[config.mk]
export PLATFORM = ihp-sg13g2
export DESIGN_NAME = uart_rx_ctrl
export DESIGN_NICKNAME = d
export VERILOG_FILES = /design/src/rtl/uart_rx_pkg.sv /design/src/rtl/uart_rx_edge_bit_cnt.sv /design/src/rtl/uart_rx_ctrl.sv
export SDC_FILE = /design/constraint.sdc
export NUM_CORES = 1
export LEC_CHECK = 0
export ABC_AREA = 1
export BUFFER_PORTS_ARGS = -buffer_cell sg13g2_buf_4
export CORE_MARGIN = 35
export CORE_UTILIZATION = 43
export CTS_CLUSTER_SIZE = 8
export DETAILED_ROUTE_END_ITERATION = 8
export GPL_TIMING_DRIVEN = 1
export MAX_ROUTING_LAYER = Metal4
export PLACE_DENSITY_LB_ADDON = 0.12
export SLEW_MARGIN = 20
export SYNTH_ARGS = -nofsm -noshare
export SYNTH_HDL_FRONTEND = slang
export SYNTH_SLANG_ARGS = --single-unit
export TNS_END_PERCENT = 30
[constraint.sdc]
create_clock -name i_clk_rx -period 1.2 [get_ports i_clk_rx]
set_clock_uncertainty 0.1 [all_clocks]
set_input_delay 0.18 -clock i_clk_rx [delete_from_list [all_inputs] [get_ports i_clk_rx]]
set_output_delay 0.18 -clock i_clk_rx [all_outputs]
set_load 0.02 [all_outputs]
[src/rtl/uart_rx_pkg.sv]
// Shared definitions for the UART receive controller: FSM state encoding,
// frame-layout constants, supported prescale values and a saturating counter helper.
package uart_rx_pkg;

   typedef enum logic [2:0] {
      ST_IDLE   = 3'd0,
      ST_START  = 3'd1,
      ST_DATA   = 3'd2,
      ST_PARITY = 3'd3,
      ST_STOP   = 3'd4,
      ST_VALID  = 3'd5
   } rx_state_t;

   localparam int START_BITS = 1;
   localparam int PAR_BITS   = 1;
   localparam int STOP_BITS  = 1;

   localparam int PRESC_8  = 8;
   localparam int PRESC_16 = 16;
   localparam int PRESC_32 = 32;

   function automatic logic [7:0] sat_inc8(input logic [7:0] v);
      return (v == 8'hFF) ? v : v + 8'd1;
   endfunction

endpackage

[src/rtl/uart_rx_edge_bit_cnt.sv]
// Oversample edge counter and frame bit counter: edge wraps at P-1 and then
// advances the bit index; a synchronous clear parks both at zero.
module uart_rx_edge_bit_cnt
   import uart_rx_pkg::*;
#(
   parameter int PRESC_W = 6,
   parameter int BIT_W   = 4
) (
   input  logic               i_clk,
   input  logic               i_rst,
   input  logic               i_clr,
   input  logic [PRESC_W-1:0] i_presc,
   output logic [PRESC_W-1:0] o_edge_cnt,
   output logic [BIT_W-1:0]   o_bit_cnt,
   output logic               o_edge_last
);

   logic [PRESC_W-1:0] r_edge_cnt;
   logic [BIT_W-1:0]   r_bit_cnt;

   assign o_edge_last = (r_edge_cnt == i_presc - PRESC_W'(1));
   assign o_edge_cnt  = r_edge_cnt;
   assign o_bit_cnt   = r_bit_cnt;

   always_ff @(posedge i_clk or posedge i_rst) begin
      if (i_rst) begin
         r_edge_cnt <= '0;
         r_bit_cnt  <= '0;
      end else if (i_clr) begin
         r_edge_cnt <= '0;
         r_bit_cnt  <= '0;
      end else if (o_edge_last) begin
         r_edge_cnt <= '0;
         r_bit_cnt  <= r_bit_cnt + BIT_W'(1);
      end else begin
         r_edge_cnt <= r_edge_cnt + PRESC_W'(1);
      end
   end

endmodule

[src/rtl/uart_rx_ctrl.sv]
// UART receive sequencing FSM: times each frame bit and pulses the datapath enables.
// Optional error counters are built when UART_RX_ERR_CNT_EN is defined.
module uart_rx_ctrl
   import uart_rx_pkg::*;
#(
   parameter int DATA_WIDTH = 8,
   parameter int PRESC_W    = 6
) (
   input  logic               i_clk_rx,
   input  logic               i_rst,
   input  logic               i_rx_in,
   input  logic [PRESC_W-1:0] i_prescale,
   input  logic               i_par_en,
   input  logic               i_str_glitch,
   input  logic               i_par_err,
   input  logic               i_stp_err,
   output logic               o_dat_samp_en,
   output logic [PRESC_W-1:0] o_edge_cnt,
   output logic               o_deser_en,
   output logic               o_str_chk_en,
   output logic               o_par_chk_en,
   output logic               o_stp_chk_en,
   output logic               o_data_valid
`ifdef UART_RX_ERR_CNT_EN
   ,
   input  logic               i_err_cnt_clr,
   output logic [7:0]         o_par_err_cnt,
   output logic [7:0]         o_stp_err_cnt,
   output logic [7:0]         o_glitch_cnt
`endif
);

   localparam int BIT_W = $clog2(START_BITS + DATA_WIDTH + PAR_BITS + STOP_BITS + 1);

   rx_state_t          r_state;
   logic [PRESC_W-1:0] r_presc;
   logic               r_par_en;
   logic               r_par_err_q;
   logic               r_dat_samp_en;
   logic               r_deser_en;
   logic               r_str_chk_en;
   logic               r_par_chk_en;
   logic               r_stp_chk_en;
   logic               r_data_valid;

   logic [PRESC_W-1:0] w_edge_cnt;
   logic [BIT_W-1:0]   w_bit_cnt;
   logic               w_edge_last;
   logic               w_cnt_clr;
   logic               w_pre_chk;
   logic               w_data_done;

   // Pulses are registered one edge early so they appear while edge_cnt reads P-2.
   assign w_cnt_clr   = (r_state == ST_IDLE) || (r_state == ST_VALID);
   assign w_pre_chk   = (w_edge_cnt == r_presc - PRESC_W'(3));
   assign w_data_done = (w_bit_cnt == BIT_W'(START_BITS + DATA_WIDTH - 1));

   uart_rx_edge_bit_cnt #(
      .PRESC_W (PRESC_W),
      .BIT_W   (BIT_W)
   ) u_cnt (
      .i_clk       (i_clk_rx),
      .i_rst       (i_rst),
      .i_clr       (w_cnt_clr),
      .i_presc     (r_presc),
      .o_edge_cnt  (w_edge_cnt),
      .o_bit_cnt   (w_bit_cnt),
      .o_edge_last (w_edge_last)
   );

   always_ff @(posedge i_clk_rx or posedge i_rst) begin
      if (i_rst) begin
         r_state       <= ST_IDLE;
         r_presc       <= '0;
         r_par_en      <= 1'b0;
         r_par_err_q   <= 1'b0;
         r_dat_samp_en <= 1'b0;
         r_deser_en    <= 1'b0;
         r_str_chk_en  <= 1'b0;
         r_par_chk_en  <= 1'b0;
         r_stp_chk_en  <= 1'b0;
         r_data_valid  <= 1'b0;
      end else begin
         r_deser_en   <= 1'b0;
         r_str_chk_en <= 1'b0;
         r_par_chk_en <= 1'b0;
         r_stp_chk_en <= 1'b0;
         r_data_valid <= 1'b0;
         case (r_state)
            // VALID doubles as an idle slot so a back-to-back start bit is caught.
            ST_IDLE, ST_VALID: begin
               if (!i_rx_in) begin
                  r_state       <= ST_START;
                  r_presc       <= i_prescale;
                  r_par_en      <= i_par_en;
                  r_par_err_q   <= 1'b0;
                  r_dat_samp_en <= 1'b1;
               end else begin
                  r_state       <= ST_IDLE;
                  r_dat_samp_en <= 1'b0;
               end
            end
            ST_START: begin
               if (w_edge_last) begin
                  if (i_str_glitch) begin
                     r_state       <= ST_IDLE;
                     r_dat_samp_en <= 1'b0;
                  end else begin
                     r_state <= ST_DATA;
                  end
               end else if (w_pre_chk) begin
                  r_str_chk_en <= 1'b1;
               end else begin
                  r_str_chk_en <= 1'b0;
               end
            end
            ST_DATA: begin
               if (w_edge_last && w_data_done) begin
                  r_state <= r_par_en ? ST_PARITY : ST_STOP;
               end else if (w_pre_chk) begin
                  r_deser_en <= 1'b1;
               end else begin
                  r_deser_en <= 1'b0;
               end
            end
            ST_PARITY: begin
               if (w_edge_last) begin
                  r_par_err_q <= i_par_err;
                  r_state     <= ST_STOP;
               end else if (w_pre_chk) begin
                  r_par_chk_en <= 1'b1;
               end else begin
                  r_par_chk_en <= 1'b0;
               end
            end
            ST_STOP: begin
               if (w_edge_last) begin
                  if (!i_stp_err && !r_par_err_q) begin
                     r_state      <= ST_VALID;
                     r_data_valid <= 1'b1;
                  end else begin
                     r_state       <= ST_IDLE;
                     r_dat_samp_en <= 1'b0;
                  end
               end else if (w_pre_chk) begin
                  r_stp_chk_en <= 1'b1;
               end else begin
                  r_stp_chk_en <= 1'b0;
               end
            end
            default: begin
               r_state       <= ST_IDLE;
               r_dat_samp_en <= 1'b0;
            end
         endcase
      end
   end

   assign o_dat_samp_en = r_dat_samp_en;
   assign o_edge_cnt    = w_edge_cnt;
   assign o_deser_en    = r_deser_en;
   assign o_str_chk_en  = r_str_chk_en;
   assign o_par_chk_en  = r_par_chk_en;
   assign o_stp_chk_en  = r_stp_chk_en;
   assign o_data_valid  = r_data_valid;

`ifdef UART_RX_ERR_CNT_EN
   logic [7:0] r_par_err_cnt;
   logic [7:0] r_stp_err_cnt;
   logic [7:0] r_glitch_cnt;
   logic       w_glitch_evt;
   logic       w_par_evt;
   logic       w_stp_evt;

   assign w_glitch_evt = (r_state == ST_START) && w_edge_last && i_str_glitch;
   assign w_par_evt    = (r_state == ST_STOP) && w_edge_last && r_par_err_q;
   assign w_stp_evt    = (r_state == ST_STOP) && w_edge_last && i_stp_err;

   always_ff @(posedge i_clk_rx or posedge i_rst) begin
      if (i_rst) begin
         r_par_err_cnt <= 8'd0;
         r_stp_err_cnt <= 8'd0;
         r_glitch_cnt  <= 8'd0;
      end else if (i_err_cnt_clr) begin
         r_par_err_cnt <= 8'd0;
         r_stp_err_cnt <= 8'd0;
         r_glitch_cnt  <= 8'd0;
      end else begin
         if (w_par_evt)    r_par_err_cnt <= sat_inc8(r_par_err_cnt);
         if (w_stp_evt)    r_stp_err_cnt <= sat_inc8(r_stp_err_cnt);
         if (w_glitch_evt) r_glitch_cnt  <= sat_inc8(r_glitch_cnt);
      end
   end

   assign o_par_err_cnt = r_par_err_cnt;
   assign o_stp_err_cnt = r_stp_err_cnt;
   assign o_glitch_cnt  = r_glitch_cnt;
`endif

endmodule

==> flow_metrics.env, run 1 <==
export IMPL_cts_max_level=2
export IMPL_grt_pass1_wl_microns=8000
export IMPL_leakage_nw=158
export IMPL_whs_ns=0.0585
export IMPL_post_drt_wl_per_cell_microns=21.6
export IMPL_rsz0062_at_grt="true"
export IMPL_first_iter_violations=55
export IMPL_setup_viol=19
export IMPL_crit_arrival_ns=1.31
export IMPL_gp_congestion=0.617
export IMPL_grt_start_max_net_pins=9
export IMPL_highest_layer="Metal4"
export IMPL_grt_use_total_pct=4.41
export IMPL_layout_nets=253
export IMPL_synth_compound_area_share_pct=6.04
export IMPL_synth_nets=192
export IMPL_tightest_slew_ns=0.279
export IMPL_antenna_found_initial=0
export IMPL_metal3_length_microns=2480
export IMPL_synth_top_cell_area_share_pct=50.1
export IMPL_root_buffer="buf_4"
export IMPL_die_area_sq_um=22000
export IMPL_fp_dieH_microns=148
export IMPL_drive_above_1_share_pct=23.0
export IMPL_clk_pin_slew_ns=0.05
export IMPL_r2r_start="r_presc[0]$_DFFE_PP0P_"
export IMPL_worstPathMaxFanout=8
export IMPL_final_cells=239
export IMPL_io_buffers=24
export IMPL_end_kind="flip-flop"
export IMPL_synthCells=179
export IMPL_wirelength_metal2_microns=2640
export IMPL_synth_comb_area_leader="simple AND/OR/NAND/NOR gates"
export IMPL_tap_cells=0
export IMPL_fillers=326
export IMPL_dpl_cell_count=227
export IMPL_cp_top_family="simple AND/OR/NAND/NOR gates"
export IMPL_startpoint="r_presc[0]$_DFFE_PP0P_"
export IMPL_reg2regPathDepth=9
export IMPL_r2r_setup_slack_ns=-0.16
export IMPL_clockBufferDepth=2
export IMPL_cts_buffers=5
export IMPL_period_needed_ns=1.36
export IMPL_grt_pass1_vias=1336
export IMPL_ys_top_cells_by_area="dfrbpq_1 (50%), nand2_1 (7.7%), nor2_1 (7.7%)"
export IMPL_r2r_end="u_cnt.o_bit_cnt[3]$_DFFE_PP0P_"
export IMPL_ys_seq_area_share_pct=50.1
export IMPL_start_util_pct=47.0
export IMPL_finalHoldViolCount=0
export IMPL_drv_cap=0
export IMPL_ios=25
export IMPL_ir_worst_vdd_uv=9860
export IMPL_ys_ff_latch=27
export IMPL_via_per_inst=5.36
export IMPL_path_buf_inv=1
export IMPL_overflow=0
export IMPL_drc_errors=0
export IMPL_detail_route_antenna_nets=0
export IMPL_synth_mux_area_share_pct=0.687
export IMPL_violations="setup timing"
export IMPL_crit_required_ns=1.16
export IMPL_ys_flop_type="dfrbpq_1"
export IMPL_hold_path_class="in -> reg"
export IMPL_drv_fanout=0
export IMPL_yosysWarningCount=1
export IMPL_place_hpwl_microns=4140
export IMPL_outcome="finished, violations left"
export IMPL_min_period_over_period_pct=113
export IMPL_yosysTopAreaCell="dfrbpq_1"
export IMPL_crit_slowest_cell="dfrbpq_2"
export IMPL_setup_slack_ns=-0.156
export IMPL_insertion_delay_ns=0.20
export IMPL_hold_buffers=0
export IMPL_core_area_sq_um=5620
export IMPL_cts_sink_count=27
export IMPL_die_x_microns=148
export IMPL_vias=1280
export IMPL_wl_microns=5170
export IMPL_critPathMaxStageDelay_ns=0.21
export IMPL_synthXorXnorAreaFrac_pct=8.79
export IMPL_slew_viol_final=0
export IMPL_worstSetupPathType="reg -> reg"
export IMPL_timing_fmax_ghz=0.738
export IMPL_rows=19
export IMPL_endpoint="u_cnt.o_bit_cnt[3]$_DFFE_PP0P_"
export IMPL_ys_types=22
export IMPL_cts_tree="done"
export IMPL_synthTopCellsByCount="nand2_1 (28), nor2_1 (28), dfrbpq_1 (27)"
export IMPL_cp_num_cells=9
export IMPL_maxSlewHeadroom_pct=88.9
export IMPL_dr_wl_metal4_microns=54
export IMPL_start_kind="flip-flop"
export IMPL_num_antenna_cells=0
export IMPL_avgSynthCellArea_sq_um=14.8
export IMPL_synthSimpleGateAreaFrac_pct=28.8
export IMPL_path_cells="nor2_2 > nand3_1 > nor2_2 > xnor2_1 > nor2_1 > nand2_2 > buf_1 > nand2_2 > o21ai_1"
export IMPL_first_pass_iters=4
export IMPL_synth_area_sq_um=2640
export IMPL_finalPower_mw=3.18
export IMPL_powerDensity_nw_per_um2=953
export IMPL_area_delta_synth_final_pct=26.2
how the worst min path moves through the flow:
stage | startpoint | slack, ns | to | cells past startpoint
floorplan | i_par_err | 0.18 | r_par_err_q$_DFFE_PP0P_ | 2
detailed placement | r_par_err_q$_DFFE_PP0P_ | 0.20 | r_par_err_q$_DFFE_PP0P_ | 2
global route | i_par_err | 0.05 | r_par_err_q$_DFFE_PP0P_ | 3
CTS | i_par_err | 0.05 | r_par_err_q$_DFFE_PP0P_ | 3
finish | i_par_err | 0.06 | r_par_err_q$_DFFE_PP0P_ | 3
global placement | o_dat_samp_en$_DFFE_PP0P_ | 0.18 | o_dat_samp_en$_DFFE_PP0P_ | 2
report_power, final:
| group | total, mW | internal (mW) | switching [mW] |
|---|---|---|---|
| sequential | 1.61 | 1.51 | 0.0947 |
| clock | 0.352 | 0.157 | 0.195 |
| combinational | 1.22 | 0.520 | 0.696 |
logic make-up (layout without fill, tap and decap cells):
kind of cell / Yosys count / in the layout
xor gates and xnor gates: 16 / 16
AOI/OAI and AO/OA: 17 / 17
DFF: 27 / 27
muxes: 1 / 1
and+or+nand+nor: 92 / 92
buffers and inverters: 26 / 86
final cells by class:
| class | count | area, sq um | share of cell area, % |
|---|---|---|---|
| inverter | 25 | 140 | 4.19 |
| timing repair buffer | 55 | 602 | 18.1 |
| clock buffer | 5 | 72.6 | 2.18 |
| sequential | 27 | 1330 | 39.8 |
| clock inverter | 1 | 5.44 | 0.163 |
| multi-input combinational | 126 | 1180 | 35.5 |
routing by layer:
metal	track usage, %	vias to the layer above
Metal1	-	704
Metal2	7.03	560
Metal3	5.83	16
Metal4	0	0
Metal5	-	-
repair_timing:
action,4_1_cts,5_1_grt
resized for setup,3,7
setup endpoints to repair,25,27
pin swaps,5,5
setup buffers,3,3
worst reg2reg max path, stage delays in order (launching register included):
cell and delay (ns):
dfrbpq_2 0.21, nor2_2 0.09, nand3_1 0.16, nor2_2 0.09, xnor2_1 0.10, nor2_1 0.06
nand2_2 0.07, buf_1 0.09, nand2_2 0.13, o21ai_1 0.12
cells in the final DEF, fill, tap and decap left out, types with 2 or more instances in the layout:
| cell type | instances |
|---|---|
| buf_4 | 32 |
| nand2_1 | 28 |
| nor2_1 | 27 |
| inv_1 | 24 |
| dfrbpq_1 | 24 |
| buf_1 | 24 |
| xnor2_1 | 14 |
| nand3_1 | 12 |
| a21oi_1 | 9 |
| nand2_2 | 7 |
| o21ai_1 | 6 |
| nor3_1 | 6 |
| nor2_2 | 4 |
| buf_2 | 4 |
| dfrbpq_2 | 3 |
| inv_2 | 2 |
| nand2b_1 | 2 |
| xor2_1 | 2 |
state kept, by name, indices dropped and copies added (netlist names):
signal            count
o_deser_en            1
o_data_valid          1
o_str_chk_en          1
u_cnt.o_edge_cnt      6
r_presc               6
o_stp_chk_en          1
r_state               3
r_par_en              1
o_par_chk_en          1
o_dat_samp_en         1
r_par_err_q           1
u_cnt.o_bit_cnt       4
metrics by stage:
| step | worst slack, ns | setup TNS, ns | area [sq um] | util (%) |
|---|---|---|---|---|
| after global placement | -0.0874 | -0.512 | 3180 | 56.5 |
| after floorplan | -0.00788 | -0.0157 | 2640 | - |
| after detailed placement | -0.166 | -1.77 | 3180 | 56.5 |
| after CTS | -0.151 | -1.71 | 3280 | 58.4 |
| after global routing | -0.252 | -4.48 | 3330 | 59.3 |
| final | -0.156 | -2.14 | 3330 | 59.3 |
Power figures use the tool's default switching activity.
==> run 2: changes to the inputs <==
Settings changed: SETUP_SLACK_MARGIN set to 0.02.
==> flow_metrics.env, run 2 (synthesis results as in run 1) <==
export IMPL_vias=1271
export IMPL_setup_viol=19
export IMPL_place_hpwl_microns=4160
export IMPL_start_kind="flip-flop"
export IMPL_cts_tree="done"
export IMPL_outcome="finished, violations left"
export IMPL_first_pass_iters=4
export IMPL_tns_ns=-1.80
export IMPL_final_common_cell="buf_4"
export IMPL_violations="setup timing"
export IMPL_fp_dieH_microns=148
export IMPL_maxSlewHeadroom_pct=89.4
export IMPL_start_util_pct=47.0
export IMPL_setup_slack_ns=-0.165
export IMPL_cts_max_level=2
export IMPL_worstPathMaxFanout=6
export IMPL_timing_fmax_ghz=0.733
export IMPL_leakage_nw=157
export IMPL_end_kind="flip-flop"
export IMPL_grt_start_max_net_pins=9
export IMPL_fillers=324
export IMPL_overflow=0
export IMPL_layout_nets=256
export IMPL_clk_pin_slew_ns=0.05
export IMPL_drc_errors=0
export IMPL_die_x_microns=148
export IMPL_worstSetupPathType="reg -> reg"
export IMPL_root_buffer="buf_4"
export IMPL_tap_cells=0
export IMPL_crit_arrival_ns=1.35
export IMPL_wl_microns=5170
export IMPL_antenna_found_initial=0
export IMPL_via_per_inst=5.25
export IMPL_drv_fanout=0
export IMPL_first_iter_violations=33
export IMPL_rows=19
export IMPL_min_period_over_period_pct=114
export IMPL_io_buffers=24
export IMPL_grt_pass1_wl_microns=8290
export IMPL_drive_above_1_share_pct=24.0
export IMPL_clockBufferDepth=2
export IMPL_num_antenna_cells=0
export IMPL_hold_path_class="in -> reg"
export IMPL_final_cells=242
export IMPL_cts_buffers=5
export IMPL_drv_cap=0
export IMPL_cts_sink_count=27
export IMPL_die_area_sq_um=22000
export IMPL_slew_viol_final=0
export IMPL_tightest_slew_ns=0.265
export IMPL_crit_required_ns=1.18
export IMPL_hold_buffers=0
export IMPL_finalHoldViolCount=0
export IMPL_ios=25
export IMPL_dpl_cell_count=226
export IMPL_hp_start="i_par_err"
export IMPL_powerDensity_nw_per_um2=948
export IMPL_r2r_start="r_presc[1]$_DFFE_PP0P_"
export IMPL_gp_congestion=0.617
export IMPL_ir_worst_vdd_uv=9540
export IMPL_rsz0062_at_grt="true"
export IMPL_area_delta_synth_final_pct=27.5
export IMPL_period_needed_ns=1.36
export IMPL_insertion_delay_ns=0.19
export IMPL_grt_pass1_vias=1400
export IMPL_multi_input_area_sq_um=1200
export IMPL_grt_use_total_pct=4.56
export IMPL_regArea_sq_um=1330
export IMPL_final_cell_mix="buf_4 (32), nor2_1 (26), buf_1 (26)"
export IMPL_core_area_sq_um=5620
export IMPL_detail_route_antenna_nets=0
export IMPL_post_drt_wl_per_cell_microns=21.3
export IMPL_startpoint="r_presc[1]$_DFFE_PP0P_"
run 2: cell types whose count changed in the layout (fill, tap and decap cells not counted), sizes merged:
cell,before,now
buf,60,63
run 2: stage by stage:
step	setup WS, ns	hold WS [ns]	utilization (%)	cell area [sq um]	total power [mW]
2_1_floorplan	-0.00788	0.179	-	2640	2.39
3_3_place_gp	-0.0922	0.180	56.4	3170	2.74
3_5_place_dp	-0.201	0.198	56.4	3170	2.78
4_1_cts	-0.132	0.0362	59.3	3330	3.19
5_1_grt	-0.260	0.0409	60.0	3370	3.41
6_report	-0.165	0.0431	60.0	3370	3.20
run 2: critical path, stage by stage, from the launching register on:
cell	delay [ns]
dfrbpq_2	0.21
nor2_2	0.09
buf_2	0.10
nand2_2	0.05
nand2_2	0.04
nand2_1	0.07
nand2_1	0.05
nand2_1	0.06
nor2_2	0.07
nand2_2	0.12
nand2_2	0.07
nand2_2	0.08
nand2_2	0.06
nand2_1	0.05
nand2_1	0.04
run 2: worst paths after layout:
kind | endpoint | slack, ns | cells after the start
max | r_state[1]$_DFFE_PP0P_ | -0.16 | 14
min | r_par_err_q$_DFFE_PP0P_ | 0.04 | 3
max reg2reg | r_state[1]$_DFFE_PP0P_ | -0.16 | 14
min reg2reg | o_dat_samp_en$_DFFE_PP0P_ | 0.20 | 2
max in group asynchronous | o_data_valid$_DFF_PP0_ | 0.57 | 3
min in group asynchronous | r_presc[5]$_DFFE_PP0P_ | 0.22 | 2
run 2: area by class of cell:
class | instances | area share (%)
sequential | 27 | 39.4
inverter | 25 | 4.25
clock inverter | 1 | 0.162
timing repair buffer | 58 | 18.6
clock buffer | 5 | 2.15
multi-input combinational | 126 | 35.5
run 2: what timing repair did:
action,in CTS,in global routing
pin swaps,5,7
endpoints found under the setup margin,27,27
gates resized for setup,7,7
setup buffers,9,1
run 2: power by group:
part	switching [mW]	internal [mW]
Combinational	0.706	0.535
Clock	0.191	0.157
Sequential	0.0960	1.51
Total	0.992	2.20
run 2: per-layer routing:
metal | wire length [microns] | track usage [%] | vias up
Metal5 | 0 | - | -
Metal4 | 93 | 0.0811 | 0
Metal2 | 2550 | 7.10 | 542
Metal1 | - | - | 710
Metal3 | 2520 | 6.10 | 19
==> run 3: changes to the inputs <==
Clock period 1.2 ns to 1.6 ns, I/O delays scaled along.
==> flow_metrics.env, run 3 (synthesis results as in run 1) <==
export IMPL_tightest_slew_ns=0.278
export IMPL_dr_wl_metal4_microns=88
export IMPL_final_common_cell="buf_4"
export IMPL_grt_pass1_vias=1220
export IMPL_cts_buffers=5
export IMPL_first_iter_violations=44
export IMPL_powerDensity_nw_per_um2=732
export IMPL_timing_fmax_ghz=0.710
export IMPL_crit_slowest_cell="dfrbpq_1"
export IMPL_area_delta_synth_final_pct=17.5
export IMPL_cts_sink_count=27
export IMPL_num_antenna_cells=0
export IMPL_drive_above_1_share_pct=20.7
export IMPL_cts_setup_buffers=0
export IMPL_path_cells="nor2_2 > nand3_1 > xnor2_1 > nand2_1 > nor2_2 > nand2_2 > inv_2 > nand2_2 > nand2_2 > nand2_1 > nand2_1"
export IMPL_final_cells=213
export IMPL_die_area_sq_um=22000
export IMPL_min_period_over_period_pct=88.0
export IMPL_finalHoldViolCount=0
export IMPL_worstPathMaxFanout=6
export IMPL_final_area_sq_um=3100
export IMPL_io_buffers=24
export IMPL_start_kind="flip-flop"
export IMPL_critPathMaxStageDelay_ns=0.24
export IMPL_gp_congestion=0.612
export IMPL_clockBufferDepth=2
export IMPL_grt_use_total_pct=4.33
export IMPL_post_cts_resized=0
export IMPL_vias=1201
export IMPL_post_drt_wl_per_cell_microns=23.4
export IMPL_regArea_sq_um=1320
export IMPL_post_route_util_pct=55.2
export IMPL_place_hpwl_microns=4170
export IMPL_setup_viol=0
export IMPL_maxSlewHeadroom_pct=88.9
export IMPL_ios=25
export IMPL_root_buffer="buf_4"
export IMPL_clk_pin_slew_ns=0.05
export IMPL_grt_util_metal3_pct=5.31
export IMPL_cts_tree="done"
export IMPL_final_cell_mix="buf_4 (30), nor2_1 (28), nand2_1 (28)"
export IMPL_ir_worst_vdd_uv=8920
export IMPL_cts_max_level=2
export IMPL_crit_arrival_ns=1.39
export IMPL_place_area_sq_um=3030
export IMPL_worstSetupPathType="reg -> reg"
export IMPL_leakage_nw=170
export IMPL_wl_microns=4980
export IMPL_tap_cells=0
export IMPL_die_x_microns=148
export IMPL_grt_start_max_net_pins=9
export IMPL_wirelength_metal2_microns=2490
export IMPL_fp_dieH_microns=148
export IMPL_outcome="complete, no violations"
export IMPL_grtUsagemetal4_pct=0
export IMPL_tns_ns=0
export IMPL_drc_errors=0
export IMPL_insertion_delay_ns=0.19
export IMPL_drv_fanout=0
export IMPL_dpl_cell_count=207
export IMPL_hold_buffers=0
export IMPL_crit_required_ns=1.58
export IMPL_multi_input_area_sq_um=1170
export IMPL_core_area_sq_um=5620
export IMPL_grt_pass1_wl_microns=7700
export IMPL_first_pass_iters=4
export IMPL_fillers=336
export IMPL_rows=19
export IMPL_hold_path_class="in -> reg"
export IMPL_layout_nets=227
export IMPL_via_per_inst=5.64
export IMPL_grt_metal2_usage_pct=7.40
export IMPL_drv_cap=0
export IMPL_antenna_found_initial=0
export IMPL_path_buf_inv=1
export IMPL_finalPower_mw=2.27
export IMPL_slew_viol_final=0
export IMPL_start_util_pct=47.0
export IMPL_detail_route_antenna_nets=0
export IMPL_rsz0062_at_grt="false"
export IMPL_period_needed_ns=1.41
export IMPL_end_kind="flip-flop"
export IMPL_overflow=0
export IMPL_grt_busiest_layer="Metal2"
export IMPL_cp_top_family="simple AND/OR/NAND/NOR gates"
export IMPL_metal3_length_microns=2390
==> run 3: area by class of cell <==
type                       count  share of cell area (%)
sequential                    27                    42.6
multi-input combinational    126                    37.7
timing repair buffer          29                    12.7
inverter                      25                    4.50
clock buffer                   5                    2.34
clock inverter                 1                   0.175
==> run 3: worst paths after layout <==
| check | end | slack, ns | depth (start not counted) | start |
|---|---|---|---|---|
| worst min-delay path | r_par_err_q$_DFFE_PP0P_ | 0.12 | 3 | i_par_err |
| worst max-delay path | r_state[0]$_DFFE_PP0P_ | 0.19 | 11 | r_presc[0]$_DFFE_PP0P_ |
| worst min register to register | o_dat_samp_en$_DFFE_PP0P_ | 0.19 | 2 | o_dat_samp_en$_DFFE_PP0P_ |
| min in group asynchronous | r_presc[5]$_DFFE_PP0P_ | 0.24 | 2 | i_rst |
| max in group asynchronous | o_stp_chk_en$_DFF_PP0_ | 0.82 | 4 | i_rst |
| worst max register to register | r_state[0]$_DFFE_PP0P_ | 0.19 | 11 | r_presc[0]$_DFFE_PP0P_ |
==> run 3: power breakdown <==
group,internal [mW],switching [mW]
clock network,0.117,0.134
registers,1.13,0.103
logic,0.312,0.476
total,1.56,0.712
==> run 3: worst min-delay path: stages <==
cell     delay, ns
buf_4         0.06
inv_1         0.03
a21oi_1       0.05
==> run 3: stage by stage <==
step / hold WS, ns / setup slack (ns)
CTS: 0.104 / 0.204
global placement: 0.180 / 0.280
global route: 0.112 / 0.0663
detailed placement: 0.186 / 0.231
finish: 0.115 / 0.192
floorplan: 0.182 / 0.392
==> run 3: per-layer routing <==
| layer | up-vias | share of wire (%) |
|---|---|---|
| Metal5 | - | 0 |
| Metal4 | 0 | 1.8 |
| Metal3 | 20 | 48 |
| Metal2 | 522 | 50 |
| Metal1 | 659 | - |
